[config.mk]
export PLATFORM = asap7
export DESIGN_NAME = csmulti_accumulator
export DESIGN_NICKNAME = d
export VERILOG_FILES = /design/src/rtl/csmulti_accumulator.sv
export SDC_FILE = /design/constraint.sdc
export NUM_CORES = 1
export LEC_CHECK = 0
export ABC_AREA = 1
export CAP_MARGIN = 20
export CORE_MARGIN = 2.5
export CORE_UTILIZATION = 35
export CORNER = BC
export CTS_CLUSTER_SIZE = 8
export DETAILED_ROUTE_END_ITERATION = 10
export DONT_BUFFER_PORTS = 1
export PLACE_DENSITY = 0.58
export SYNTH_ARGS = -nofsm -noshare
export SYNTH_HDL_FRONTEND = slang
export SYNTH_SLANG_ARGS = --single-unit
[constraint.sdc]
# times in ps, capacitances in fF
create_clock -name clk -period 250 [get_ports clk]
set_clock_uncertainty 15 [all_clocks]
set_input_delay 37.5 -clock clk [delete_from_list [all_inputs] [get_ports clk]]
set_output_delay 37.5 -clock clk [all_outputs]
set_load 1 [all_outputs]
[src/rtl/csmulti_accumulator.sv]
// csmulti_accumulator: back half of a MAC unit. Registers the product of the
// upstream carry-save array multiplier through a valid/ready handshake, sums a
// programmed number of products into a wide wrapping accumulator, and presents
// the result behind a held valid/ready output handshake.
module csmulti_accumulator #(
    parameter int BITSIZE = 8,
    parameter int ACC_W   = 24,
    parameter int LEN_W   = 8
) (
    input  logic                   clk,
    input  logic                   rst_n,
    input  logic                   start,
    input  logic [LEN_W-1:0]       len,
    output logic                   busy,
    input  logic                   in_valid,
    output logic                   in_ready,
    input  logic [2*BITSIZE-1:0]   product,
    output logic                   out_valid,
    input  logic                   out_ready,
    output logic [ACC_W-1:0]       acc_out,
    output logic                   overflow
);

    localparam int PROD_W = 2 * BITSIZE;

    typedef enum logic [1:0] {
        S_IDLE  = 2'd0,
        S_ACCUM = 2'd1,
        S_DRAIN = 2'd2,
        S_DONE  = 2'd3
    } state_t;

    state_t              r_state;
    state_t              w_state_nxt;
    logic [LEN_W-1:0]    r_remaining;
    logic [PROD_W-1:0]   r_p_reg;
    logic                r_p_vld;
    logic [ACC_W-1:0]    r_acc;
    logic                r_overflow;

    logic                w_in_ready;
    logic                w_hs;
    logic                w_start_job;
    logic                w_last_hs;
    logic [ACC_W:0]      w_sum;

    // Input side control, decoded from registered state only
    always_comb begin
        w_in_ready  = (r_state == S_ACCUM) && (r_remaining != {LEN_W{1'b0}});
        w_hs        = in_valid & w_in_ready;
        w_start_job = (r_state == S_IDLE) & start;
        w_last_hs   = w_hs && (r_remaining == LEN_W'(1));
    end

    // Add stage: unsigned sum with one extra bit to capture the wrap carry
    always_comb begin
        w_sum = {1'b0, r_acc} + {{(ACC_W + 1 - PROD_W){1'b0}}, r_p_reg};
    end

    // Next-state logic for the job sequencer
    always_comb begin
        w_state_nxt = r_state;
        case (r_state)
            S_IDLE: begin
                if (start) begin
                    if (len != {LEN_W{1'b0}}) begin
                        w_state_nxt = S_ACCUM;
                    end else begin
                        w_state_nxt = S_DONE;
                    end
                end else begin
                    w_state_nxt = S_IDLE;
                end
            end
            S_ACCUM: begin
                if (w_last_hs) begin
                    w_state_nxt = S_DRAIN;
                end else begin
                    w_state_nxt = S_ACCUM;
                end
            end
            S_DRAIN: begin
                w_state_nxt = S_DONE;
            end
            S_DONE: begin
                if (out_ready) begin
                    w_state_nxt = S_IDLE;
                end else begin
                    w_state_nxt = S_DONE;
                end
            end
            default: begin
                w_state_nxt = S_IDLE;
            end
        endcase
    end

    // State register
    always_ff @(posedge clk or negedge rst_n) begin
        if (!rst_n) begin
            r_state <= S_IDLE;
        end else begin
            r_state <= w_state_nxt;
        end
    end

    // Term counter: loaded at start, decremented on every accepted product
    always_ff @(posedge clk or negedge rst_n) begin
        if (!rst_n) begin
            r_remaining <= {LEN_W{1'b0}};
        end else if (w_start_job) begin
            r_remaining <= len;
        end else if (w_hs) begin
            r_remaining <= r_remaining - LEN_W'(1);
        end else begin
            r_remaining <= r_remaining;
        end
    end

    // Product capture register: breaks the multiplier's long array path
    always_ff @(posedge clk or negedge rst_n) begin
        if (!rst_n) begin
            r_p_reg <= {PROD_W{1'b0}};
            r_p_vld <= 1'b0;
        end else if (w_hs) begin
            r_p_reg <= product;
            r_p_vld <= 1'b1;
        end else begin
            r_p_reg <= r_p_reg;
            r_p_vld <= 1'b0;
        end
    end

    // Accumulator and sticky overflow: cleared at start, updated when a product is pending
    always_ff @(posedge clk or negedge rst_n) begin
        if (!rst_n) begin
            r_acc      <= {ACC_W{1'b0}};
            r_overflow <= 1'b0;
        end else if (w_start_job) begin
            r_acc      <= {ACC_W{1'b0}};
            r_overflow <= 1'b0;
        end else if (r_p_vld) begin
            r_acc      <= w_sum[ACC_W-1:0];
            r_overflow <= r_overflow | w_sum[ACC_W];
        end else begin
            r_acc      <= r_acc;
            r_overflow <= r_overflow;
        end
    end

    // Output decode from registers
    always_comb begin
        busy      = (r_state != S_IDLE);
        out_valid = (r_state == S_DONE);
        in_ready  = w_in_ready;
        acc_out   = r_acc;
        overflow  = r_overflow;
    end

endmodule
==> results of run 1 <==
==> worst reg2reg max path: cells and delay by family (launching register included) <==
family                 cells  stage delay (ps)
and+or+nand+nor            2               54
buffers and inverters      3               64
AOI/OAI and AO/OA          2               34
DFF                        1               65
==> per-stage QoR <==
stage	utilization, %	total power [mW]	instances	setup WS [ps]	area [um^2]
6_report	42.6	2.50	674	6.96	70.4
5_1_grt	42.6	2.62	674	0.149	70.4
4_1_cts	42.5	2.53	670	8.56	70.1
3_5_place_dp	39.1	2.27	597	14.2	64.5
3_3_place_gp	39.1	2.26	597	18.5	64.5
2_1_floorplan	-	2.12	502	4.35	61.9
==> final cells by class <==
type,instances,area [um^2]
timing repair buffer,83,6.37
tap,94,2.74
sequential,52,19.7
fill,866,94.7
clock inverter,2,0.175
clock buffer,6,0.685
tie,52,2.27
inverter,66,3.06
multi-input combinational,319,35.4
==> path summary, 6_finish.rpt <==
kind                       startpoint             end  slack, ps  cells past startpoint
max                        r_state[0]  r_remaining[7]          7                      7
min                            len[2]  r_remaining[2]          2                      3
max reg2reg                r_state[0]  r_remaining[7]          7                      7
min reg2reg                acc_out[1]      acc_out[1]         25                      1
max in group asynchronous       rst_n      r_state[1]        167                      1
min in group asynchronous       rst_n     acc_out[11]          3                      1
==> cell families after synthesis <==
| group | Yosys count | share of synthesized area, % |
|---|---|---|
| other | 1 | 0.0733 |
| and+or+nand+nor | 171 | 29.0 |
| buffers and inverters | 79 | 7.55 |
| xor gates and xnor gates | 28 | 7.62 |
| adders and majority gates | 1 | 0.342 |
| DFF | 52 | 33.0 |
| AOI/OAI and AO/OA | 119 | 22.4 |
==> power breakdown <==
| part | switching [mW] | internal (mW) | total [mW] |
|---|---|---|---|
| Clock | 0.111 | 0.0717 | 0.183 |
| Combinational | 0.922 | 0.752 | 1.67 |
| Sequential | 0.179 | 0.468 | 0.647 |
==> repair_timing <==
| action | in CTS | in global routing |
|---|---|---|
| hold endpoints to repair | 80 | 4 |
| gates resized for setup | 0 | 0 |
| hold buffers | 65 | 4 |
==> metal layers <==
metal | share of wire, % | vias up
M1 | - | 1633
M2 | 42 | 2300
M3 | 46 | 140
M4 | 9.1 | 31
M5 | 3.0 | 2
M6 | 0 | 0
M7 | 0 | -
==> cell usage in the layout (no fill, tap or decap), types with 3 or more instances in the layout <==
master	count
BUFx2	69
NOR2x1	61
INVx1	57
OAI21x1	52
DFFASRHQNx1	52
TIEHIx1	52
NAND2x1	43
AOI21x1	21
AO21x1	20
XOR2x2	17
NOR2x2	14
AND2x2	13
BUFx3	12
NAND2x2	10
AND3x1	9
INVx2	7
XNOR2x2	7
AO22x1	7
AO21x2	7
OA21x2	6
BUFx4	5
AND2x4	4
OR5x1	3
OR2x2	3
NOR3x1	3
INVx4	3
==> summary.md, run 1 <==
| Metric | Value |
|---|---|
| Status | finished, final reports clean |
| GRT overflow | 0 |
| Distinct cell type count after synthesis | 42 |
| CTS clk-pin slew, worst paths | 23 ps |
| Die X | 18.1 um |
| Register area share after synthesis | 33.0% |
| CTS tree | built |
| Synth area leader | DFFASRHQNx1 |
| Die Y | 18.1 um |
| DP HPWL | 991 um |
| Critical Path AT | 263 ps |
| Ant diodes | 0 |
| Share of cells above drive strength 1 | 31.7% |
| Most frequent cell after synthesis | NOR2x1 |
| CTS H-tree depth | 2 |
| Die area | 326 um^2 |
| #FFs+latches synth | 52 |
| M4 Routed Length | 113 um |
| Vias per cell | 6.09 |
| Pin count of the biggest net entering global routing | 53 |
| Iteration-0 DRC Markers | 37 |
| Row Count | 47 |
| Peak fanout along the critical path | 23 |
| Layout area overhead | 18.0% |
| CTS Sinks | 52 |
| PortBufs | 0 |
| Global-route wire length before repair | 2000 um |
| DR WL/cell | 1.85 um |
| Hold/Removal Path Class | input pin to flop |
| M2 Usage GRT | 10.5% |
| Cells after Synth | 451 |
| GRT Max-Usage Layer | M2 |
| Largest register FFs | 24 |
| Routed wire length | 1250 um |
| Core area | 165 um^2 |
| DR WL M3 | 575 um |
| Syn Area/Cell | 0.132 um^2 |
| Number of global-route vias before repair | 3943 |
| GPL Wtd Cong | 0.516 |
| RSZ-0062 raised after global routing | false |
| Final Max Slew Viols | 0 |
| Nature of the critical path endpoint | flop |
| Via count | 4106 |
| Total power divided by cell area | 35500 nW/um^2 |
| CTS root buf | BUFx4 |
| Synth top area cells | DFFASRHQNx1 33%, OAI21x1 10%, NOR2x1 8.9% |
| Peak supply drop | 6520 uV |
| Cell family with most CP delay | flip-flops |
| Netlist Area Pre-Place | 59.7 um^2 |
| Asr flop ratio synth | 100% |
| Period minus WS final | 243 ps |
| Main flop type after synthesis | DFFASRHQNx1 |
| Final period util | 97.2% |
| WHS | 2.07 ps |
| Slowest cell on crit path | DFFASRHQNx1 |
| Setup TNS | 0 ps |
| Final Hold Fails | 0 |
| Max_cap viols | 0 |
| Longest Clk Path Bufs | 2 |
| Worst slew margin | 36.6% |
| Synth top cells by count | 61 x NOR2x1, 57 x INVx1, 52 x DFFASRHQNx1, 52 x OAI21x1, 43 x NAND2x1 |
| TritonCTS buffer count | 5 |
| WP buf/inv | 3 |
| Crit start category | flop |
| Synth Warn # | 1 |
| Fmax | 4.11 GHz |
| WP data required | 270 ps |
| Worst-margin pin slew | 203 ps |
| Global routing usage on M3 | 8.95% |
| M2 WL | 519 um |
| Fin nets | 609 |
| Residual DRC | 0 |
| Final setup violation count | 0 |
| Clk Latency, worst-skew pair | 46 ps |
| Static leakage | 36.5 nW |
| Effective utilization at floorplan | 36.1% |
| Critical Setup Path Class | flop to flop |
| CP peak stage delay | 65 ps |
| # IOs | 57 |
| Setup bufs post-CTS | 0 |
| Antenna viol nets, final | 0 |
| DRT Pass-1 Iters | 2 |
| Synth top area share | 33.0% |
| Cell chain of the critical path | NAND3x2 > BUFx6f > INVx2 > NOR2x1 > OA21x2 > AO21x2 > BUFx2 |
| GR Layer Usage M4 | 2.44% |
| Total GRT Usage | 4.71% |
Note: power is estimated with default switching activity, not from simulation.
==> run 2: changes to the inputs <==
--- a/config.mk
+++ b/config.mk
@@ -5,7 +5,6 @@
 export SDC_FILE = /design/constraint.sdc
 export NUM_CORES = 1
 export LEC_CHECK = 0
-export ABC_AREA = 1
 export CAP_MARGIN = 20
 export CORE_MARGIN = 2.5
 export CORE_UTILIZATION = 35
==> summary.md, run 2 <==
| Metric | Value |
|---|---|
| Status | finished with violations |
| Failing checks | setup timing |
| Longest Clk Path Bufs | 2 |
| Most common cell after layout, fill and taps aside | BUFx2 |
| Effective utilization at floorplan | 36.0% |
| CTS root buf | BUFx4 |
| Netlist Area Pre-Place | 54.1 um^2 |
| Fmax | 3.85 GHz |
| Peak supply drop | 7260 uV |
| # IOs | 57 |
| Period minus WS final | 260 ps |
| Iteration-0 DRC Markers | 100 |
| Final Hold Fails | 0 |
| CTS tree | built |
| Sw Share | 40.6% |
| Total power divided by cell area | 39400 nW/um^2 |
| Asr flop ratio synth | 100% |
| Combinational share of power | 68.7% |
| Die Y | 17.4 um |
| Syn Area/Cell | 0.137 um^2 |
| Reg-to-reg startpoint | acc_out[0] |
| Most frequent cell after synthesis | DFFASRHQNx1 |
| Final Max Slew Viols | 0 |
| WP data required | 268 ps |
| Largest register FFs | 24 |
| Final period util | 104% |
| Routed wire length | 1240 um |
| GRT overflow | 0 |
| Final setup margin | -9.67 ps |
| CTS H-tree depth | 2 |
| Total GRT Usage | 5.01% |
| Synth top area share | 36.4% |
| Worst-margin pin slew | 211 ps |
| Worst slew margin | 34.2% |
| Via count | 4025 |
| Row Count | 45 |
| Most frequent cells in the layout | 69 x BUFx2, 52 x DFFASRHQNx1, 52 x TIEHIx1 |
| Final setup violation count | 12 |
| CTS clk-pin slew, worst paths | 22 ps |
| Fillers | 771 |
| Vias per cell | 6.29 |
| Die area | 304 um^2 |
| Global-route wire length before repair | 1950 um |
| Pint | 1.58 mW |
| DP HPWL | 931 um |
| DRT Pass-1 Iters | 3 |
| Register area share after synthesis | 36.4% |
| Clk pwr share | 7.0% |
| Setup TNS | -62.1 ps |
| Ant diodes | 0 |
| Sw power | 1.08 mW |
| Cells after Synth | 396 |
| Peak fanout along the critical path | 4 |
| CTS Sinks | 52 |
| Fin nets | 579 |
| Synth top cells by count | 52 x DFFASRHQNx1, 36 x INVx1, 33 x AO21x1 |
| RSZ-0062 raised after global routing | true |
| Clk Latency, worst-skew pair | 45 ps |
| Pin count of the biggest net entering global routing | 53 |
| Nature of the critical path endpoint | flop |
| Hold/Removal Path Class | input pin to flop |
| Residual DRC | 0 |
| Share of power burned in registers | 24.2% |
| Main flop type after synthesis | DFFASRHQNx1 |
| Antenna viol nets, final | 0 |
| Final Non-Filler Cells | 640 |
| Worst setup startpoint | acc_out[0] |
| Share of cells above drive strength 1 | 42.5% |
| Static leakage | 37.7 nW |
| Critical Path AT | 278 ps |
| Hold Crit Start | len[5] |
| Layout Cell Area excl Fill | 67.6 um^2 |
| Synth area leader | DFFASRHQNx1 |
| Number of global-route vias before repair | 3859 |
| Placed cell count | 553 |
| DR WL/cell | 1.94 um |
| GPL Wtd Cong | 0.524 |
| PortBufs | 0 |
| Critical Setup Path Class | flop to flop |
| Dpl cell area | 60.7 um^2 |
| Synth top area cells | DFFASRHQNx1 36%, XNOR2x2 5.6%, AO21x1 5.3% |
| #FFs+latches synth | 52 |
| TritonCTS buffer count | 5 |
| Distinct cell type count after synthesis | 38 |
| Core area | 150 um^2 |
| Crit start category | flop |
| Die X | 17.4 um |
| Layout area overhead | 24.9% |
| Synth Warn # | 1 |
| Max_cap viols | 0 |
==> run 2: final timing paths <==
check,to,cells past startpoint,slack (ps)
worst max register to register,acc_out[18],9,-10
max in group asynchronous,r_p_reg[5],2,155
worst max-delay path,acc_out[18],9,-10
worst min-delay path,r_remaining[5],3,5
min in group asynchronous,r_p_reg[11],2,7
worst min register to register,acc_out[17],1,38
==> run 2: power groups by stage <==
| stage | logic [mW] | clock network (mW) | registers (mW) |
|---|---|---|---|
| floorplan | 1.43 | 0 | 0.648 |
| global placement | 1.68 | 0 | 0.650 |
| detailed placement | 1.69 | 0 | 0.653 |
| CTS | 1.82 | 0.193 | 0.644 |
| global route | 1.91 | 0.200 | 0.656 |
| finish | 1.83 | 0.187 | 0.644 |
==> run 2: cell families (layout without fill, tap and decap cells) <==
family / after synthesis / in the layout / synth area share (%)
buf+inv: 60 / 163 / 6.33
compound gates: 91 / 91 / 18.8
fa+ha+maj: 11 / 11 / 2.80
flops: 52 / 52 / 36.4
simple gates: 145 / 145 / 24.9
xor+xnor: 36 / 36 / 10.7
other cells: 1 / 52 / 0.0808
==> run 2: area by class of cell <==
class                           instances  area [um^2]  share of cell area, %
Multi-Input combinational cell        283         30.9                   45.8
Sequential cell                        52         19.7                   29.2
Timing Repair Buffer                  119         9.54                   14.1
Tap cell                               90         2.62                   3.88
Tie cell                               52         2.27                   3.37
Inverter                               36         1.60                   2.37
Clock buffer                            7        0.816                   1.21
Clock inverter                          1       0.0729                  0.108
==> run 2: metal layers <==
| metal | wire length (um) | vias to the layer above | global-route usage (%) |
|---|---|---|---|
| M7 | 0 | - | 0 |
| M6 | 0 | 0 | 0 |
| M5 | 54 | 0 | 1.66 |
| M4 | 109 | 39 | 2.21 |
| M3 | 608 | 152 | 10.2 |
| M2 | 471 | 2243 | 10.3 |
| M1 | - | 1591 | - |
==> run 2: critical path: stages (launching register included) <==
cell	delay (ps)
DFFASRHQNx1	50
NOR2x1	14
FAx1	19
MAJx2	24
MAJx2	21
OR3x1	24
AOI211x1	19
OA211x2	26
XNOR2x2	21
AND2x2	14
==> run 2: what timing repair did <==
| action | in CTS | in global routing |
|---|---|---|
| gates resized for setup | 0 | 3 |
| setup buffers | 9 | 2 |
| setup endpoints to repair | 15 | 16 |
| gates cloned | 0 | 0 |
| hold buffers | 67 | 1 |
| hold endpoints to repair | 78 | 1 |
| pin swaps | 18 | 11 |
==> run 2: stage by stage <==
stage / worst slack, ps / hold slack [ps] / util [%] / power, mW
3_3_place_gp: -9.65 / 13.3 / 40.4 / 2.33
3_5_place_dp: -11.5 / 13.3 / 40.4 / 2.34
6_report: -9.67 / 4.85 / 45.0 / 2.66
4_1_cts: -8.47 / 2.76 / 44.8 / 2.66
2_1_floorplan: -14.2 / 5.60 / - / 2.08
5_1_grt: -15.5 / 2.67 / 45.0 / 2.77
==> run 3: changes to the inputs <==
--- a/config.mk
+++ b/config.mk
@@ -12,7 +12,7 @@
 export CTS_CLUSTER_SIZE = 8
 export DETAILED_ROUTE_END_ITERATION = 10
 export DONT_BUFFER_PORTS = 1
-export PLACE_DENSITY = 0.58
+export PLACE_DENSITY = 0.56
 export SYNTH_ARGS = -nofsm -noshare
 export SYNTH_HDL_FRONTEND = slang
 export SYNTH_SLANG_ARGS = --single-unit
==> constraint.sdc (replaced) <==
# times in ps, capacitances in fF
create_clock -name clk -period 240 [get_ports clk]
set_clock_uncertainty 15 [all_clocks]
set_input_delay 36 -clock clk [delete_from_list [all_inputs] [get_ports clk]]
set_output_delay 36 -clock clk [all_outputs]
set_load 1 [all_outputs]
==> summary.md, run 3 (same netlist as run 2, synthesis figures left out) <==
| Metric | Value |
|---|---|
| CTS tree | built |
| Largest register FFs | 24 |
| CTS Sinks | 52 |
| Layout area overhead | 27.3% |
| GRT overflow | 0 |
| Vias per cell | 6.23 |
| Critical Setup Path Class | flop to flop |
| Nature of the critical path endpoint | flop |
| TritonCTS buffer count | 5 |
| RSZ-0062 raised after global routing | true |
| Hold/Removal Path Class | input pin to flop |
| CTS root buf | BUFx4 |
| Die X | 17.4 um |
| Final period util | 108% |
| Most frequent cells in the layout | 68 x BUFx2, 60 x BUFx3, 52 x DFFASRHQNx1, 52 x TIEHIx1, 35 x INVx1 |
| Die area | 304 um^2 |
| Peak fanout along the critical path | 4 |
| Final setup violation count | 18 |
| Antenna viol nets, final | 0 |
| Worst-margin pin slew | 185 ps |
| WP data required | 257 ps |
| Die Y | 17.4 um |
| Failing checks | setup timing |
| Total GRT Usage | 4.96% |
| Most used cell, CP | MAJx2 |
| Crit start category | flop |
| Total power divided by cell area | 41000 nW/um^2 |
| GR Layer Usage M4 | 1.34% |
| Pin count of the biggest net entering global routing | 53 |
| DP HPWL | 965 um |
| Dpl cell area | 62.6 um^2 |
| Period minus WS final | 260 ps |
| Placed cell count | 572 |
| Static leakage | 39.2 nW |
| Longest Clk Path Bufs | 2 |
| CP peak stage delay | 47 ps |
| PortBufs | 0 |
| Final setup margin | -19.7 ps |
| Layout Cell Area excl Fill | 68.9 um^2 |
| Number of global-route vias before repair | 3848 |
| Worst slew margin | 42.0% |
| Ant diodes | 0 |
| Cell chain of the critical path | NOR2x1 > FAx1 > MAJx2 > MAJx2 > OR3x1 > AOI211x1 > OA211x2 > XNOR2x2 > AND2x2 |
| Most common cell after layout, fill and taps aside | BUFx2 |
| Pre-CTS setup slack | -19.4 ps |
| GPL Wtd Cong | 0.524 |
| Final Non-Filler Cells | 653 |
| Final design utilization | 45.9% |
| Clk Latency, worst-skew pair | 45 ps |
| CTS H-tree depth | 2 |
| Global-route wire length before repair | 1940 um |
| Final Max Slew Viols | 0 |
| Via count | 4067 |
| Max_cap viols | 0 |
| # IOs | 57 |
| GRT Max-Usage Layer | M2 |
| Peak supply drop | 8210 uV |
| Global routing usage on M3 | 10.2% |
| Critical Path AT | 277 ps |
| Effective utilization at floorplan | 36.0% |
| Status | finished with violations |
| CTS clk-pin slew, worst paths | 23 ps |
| DR WL/cell | 1.88 um |
| DRT Pass-1 Iters | 2 |
| Core area | 150 um^2 |
| Slowest cell on crit path | DFFASRHQNx1 |
| Routed wire length | 1230 um |
| Fin nets | 592 |
| Fmax | 3.85 GHz |
| Iteration-0 DRC Markers | 85 |
| Final Hold Fails | 0 |
| Row Count | 45 |
| Residual DRC | 0 |
| M2 Usage GRT | 10.4% |
| Pwr Total | 2.83 mW |
| Share of cells above drive strength 1 | 43.7% |
run 3: cell types whose count changed in the layout (fill, tap and decap cells not counted):
| cell | previous run | this run |
|---|---|---|
| BUFx6f | 2 | 5 |
| INVx2 | 2 | 1 |
| BUFx3 | 49 | 60 |
| INVx1 | 34 | 35 |
| BUFx2 | 69 | 68 |
run 3: through the flow:
| step | hold slack, ps | setup TNS, ps |
|---|---|---|
| final | 2.89 | -149 |
| after global routing | 2.46 | -286 |
| after CTS | 1.64 | -160 |
| after detailed placement | 10.2 | -172 |
| after global placement | 10.1 | -140 |
| after floorplan | 4.10 | -172 |
run 3: where the power goes:
part	switching (mW)	internal (mW)	total (mW)	leakage [nW]
registers	0.138	0.509	0.648	5.90
logic	0.883	1.10	1.99	32.6
clock network	0.108	0.0860	0.194	0.701
total	1.13	1.70	2.83	39.2
run 3: repair_timing:
item,in CTS,in global routing
pin swaps,14,5
hold endpoints to repair,78,0
endpoints found under the setup margin,19,20
resized for setup,1,1
setup buffers,4,2
hold buffers,67,0
run 3: worst max-delay path, delay by kind of cell (launching register included):
kind / cells / cell delay [ps]
and+or+nand+nor: 3 / 43
adders and majority gates: 3 / 65
xor gates and xnor gates: 1 / 21
AOI/OAI and AO/OA: 2 / 55
DFF: 1 / 47
run 3: worst paths after layout:
kind	to	depth (start not counted)	slack, ps	start
min reg2reg	overflow	2	38	overflow
min in group asynchronous	r_p_reg[10]	1	6	rst_n
max	acc_out[18]	9	-20	r_p_reg[0]
max reg2reg	acc_out[18]	9	-20	r_p_reg[0]
min	r_remaining[5]	3	3	len[5]
max in group asynchronous	acc_out[18]	1	164	rst_n
run 3: per-layer routing:
layer / routed length (um) / vias up / part of all wire (%)
M5: 66 / 0 / 5.4
M7: 0 / - / 0
M4: 83 / 43 / 6.8
M3: 602 / 161 / 49
M6: 0 / 0 / 0
M2: 474 / 2245 / 39
M1: - / 1618 / -
run 3: cell type report:
class,count,area [um^2]
clock buffers,7,0.816
flip-flops and latches,52,19.7
clock inverters,1,0.0729
inverters,36,1.59
well taps,90,2.62
repair buffers,132,10.9
fillers,803,81.4
multi-input cells,283,30.9
tie cells,52,2.27
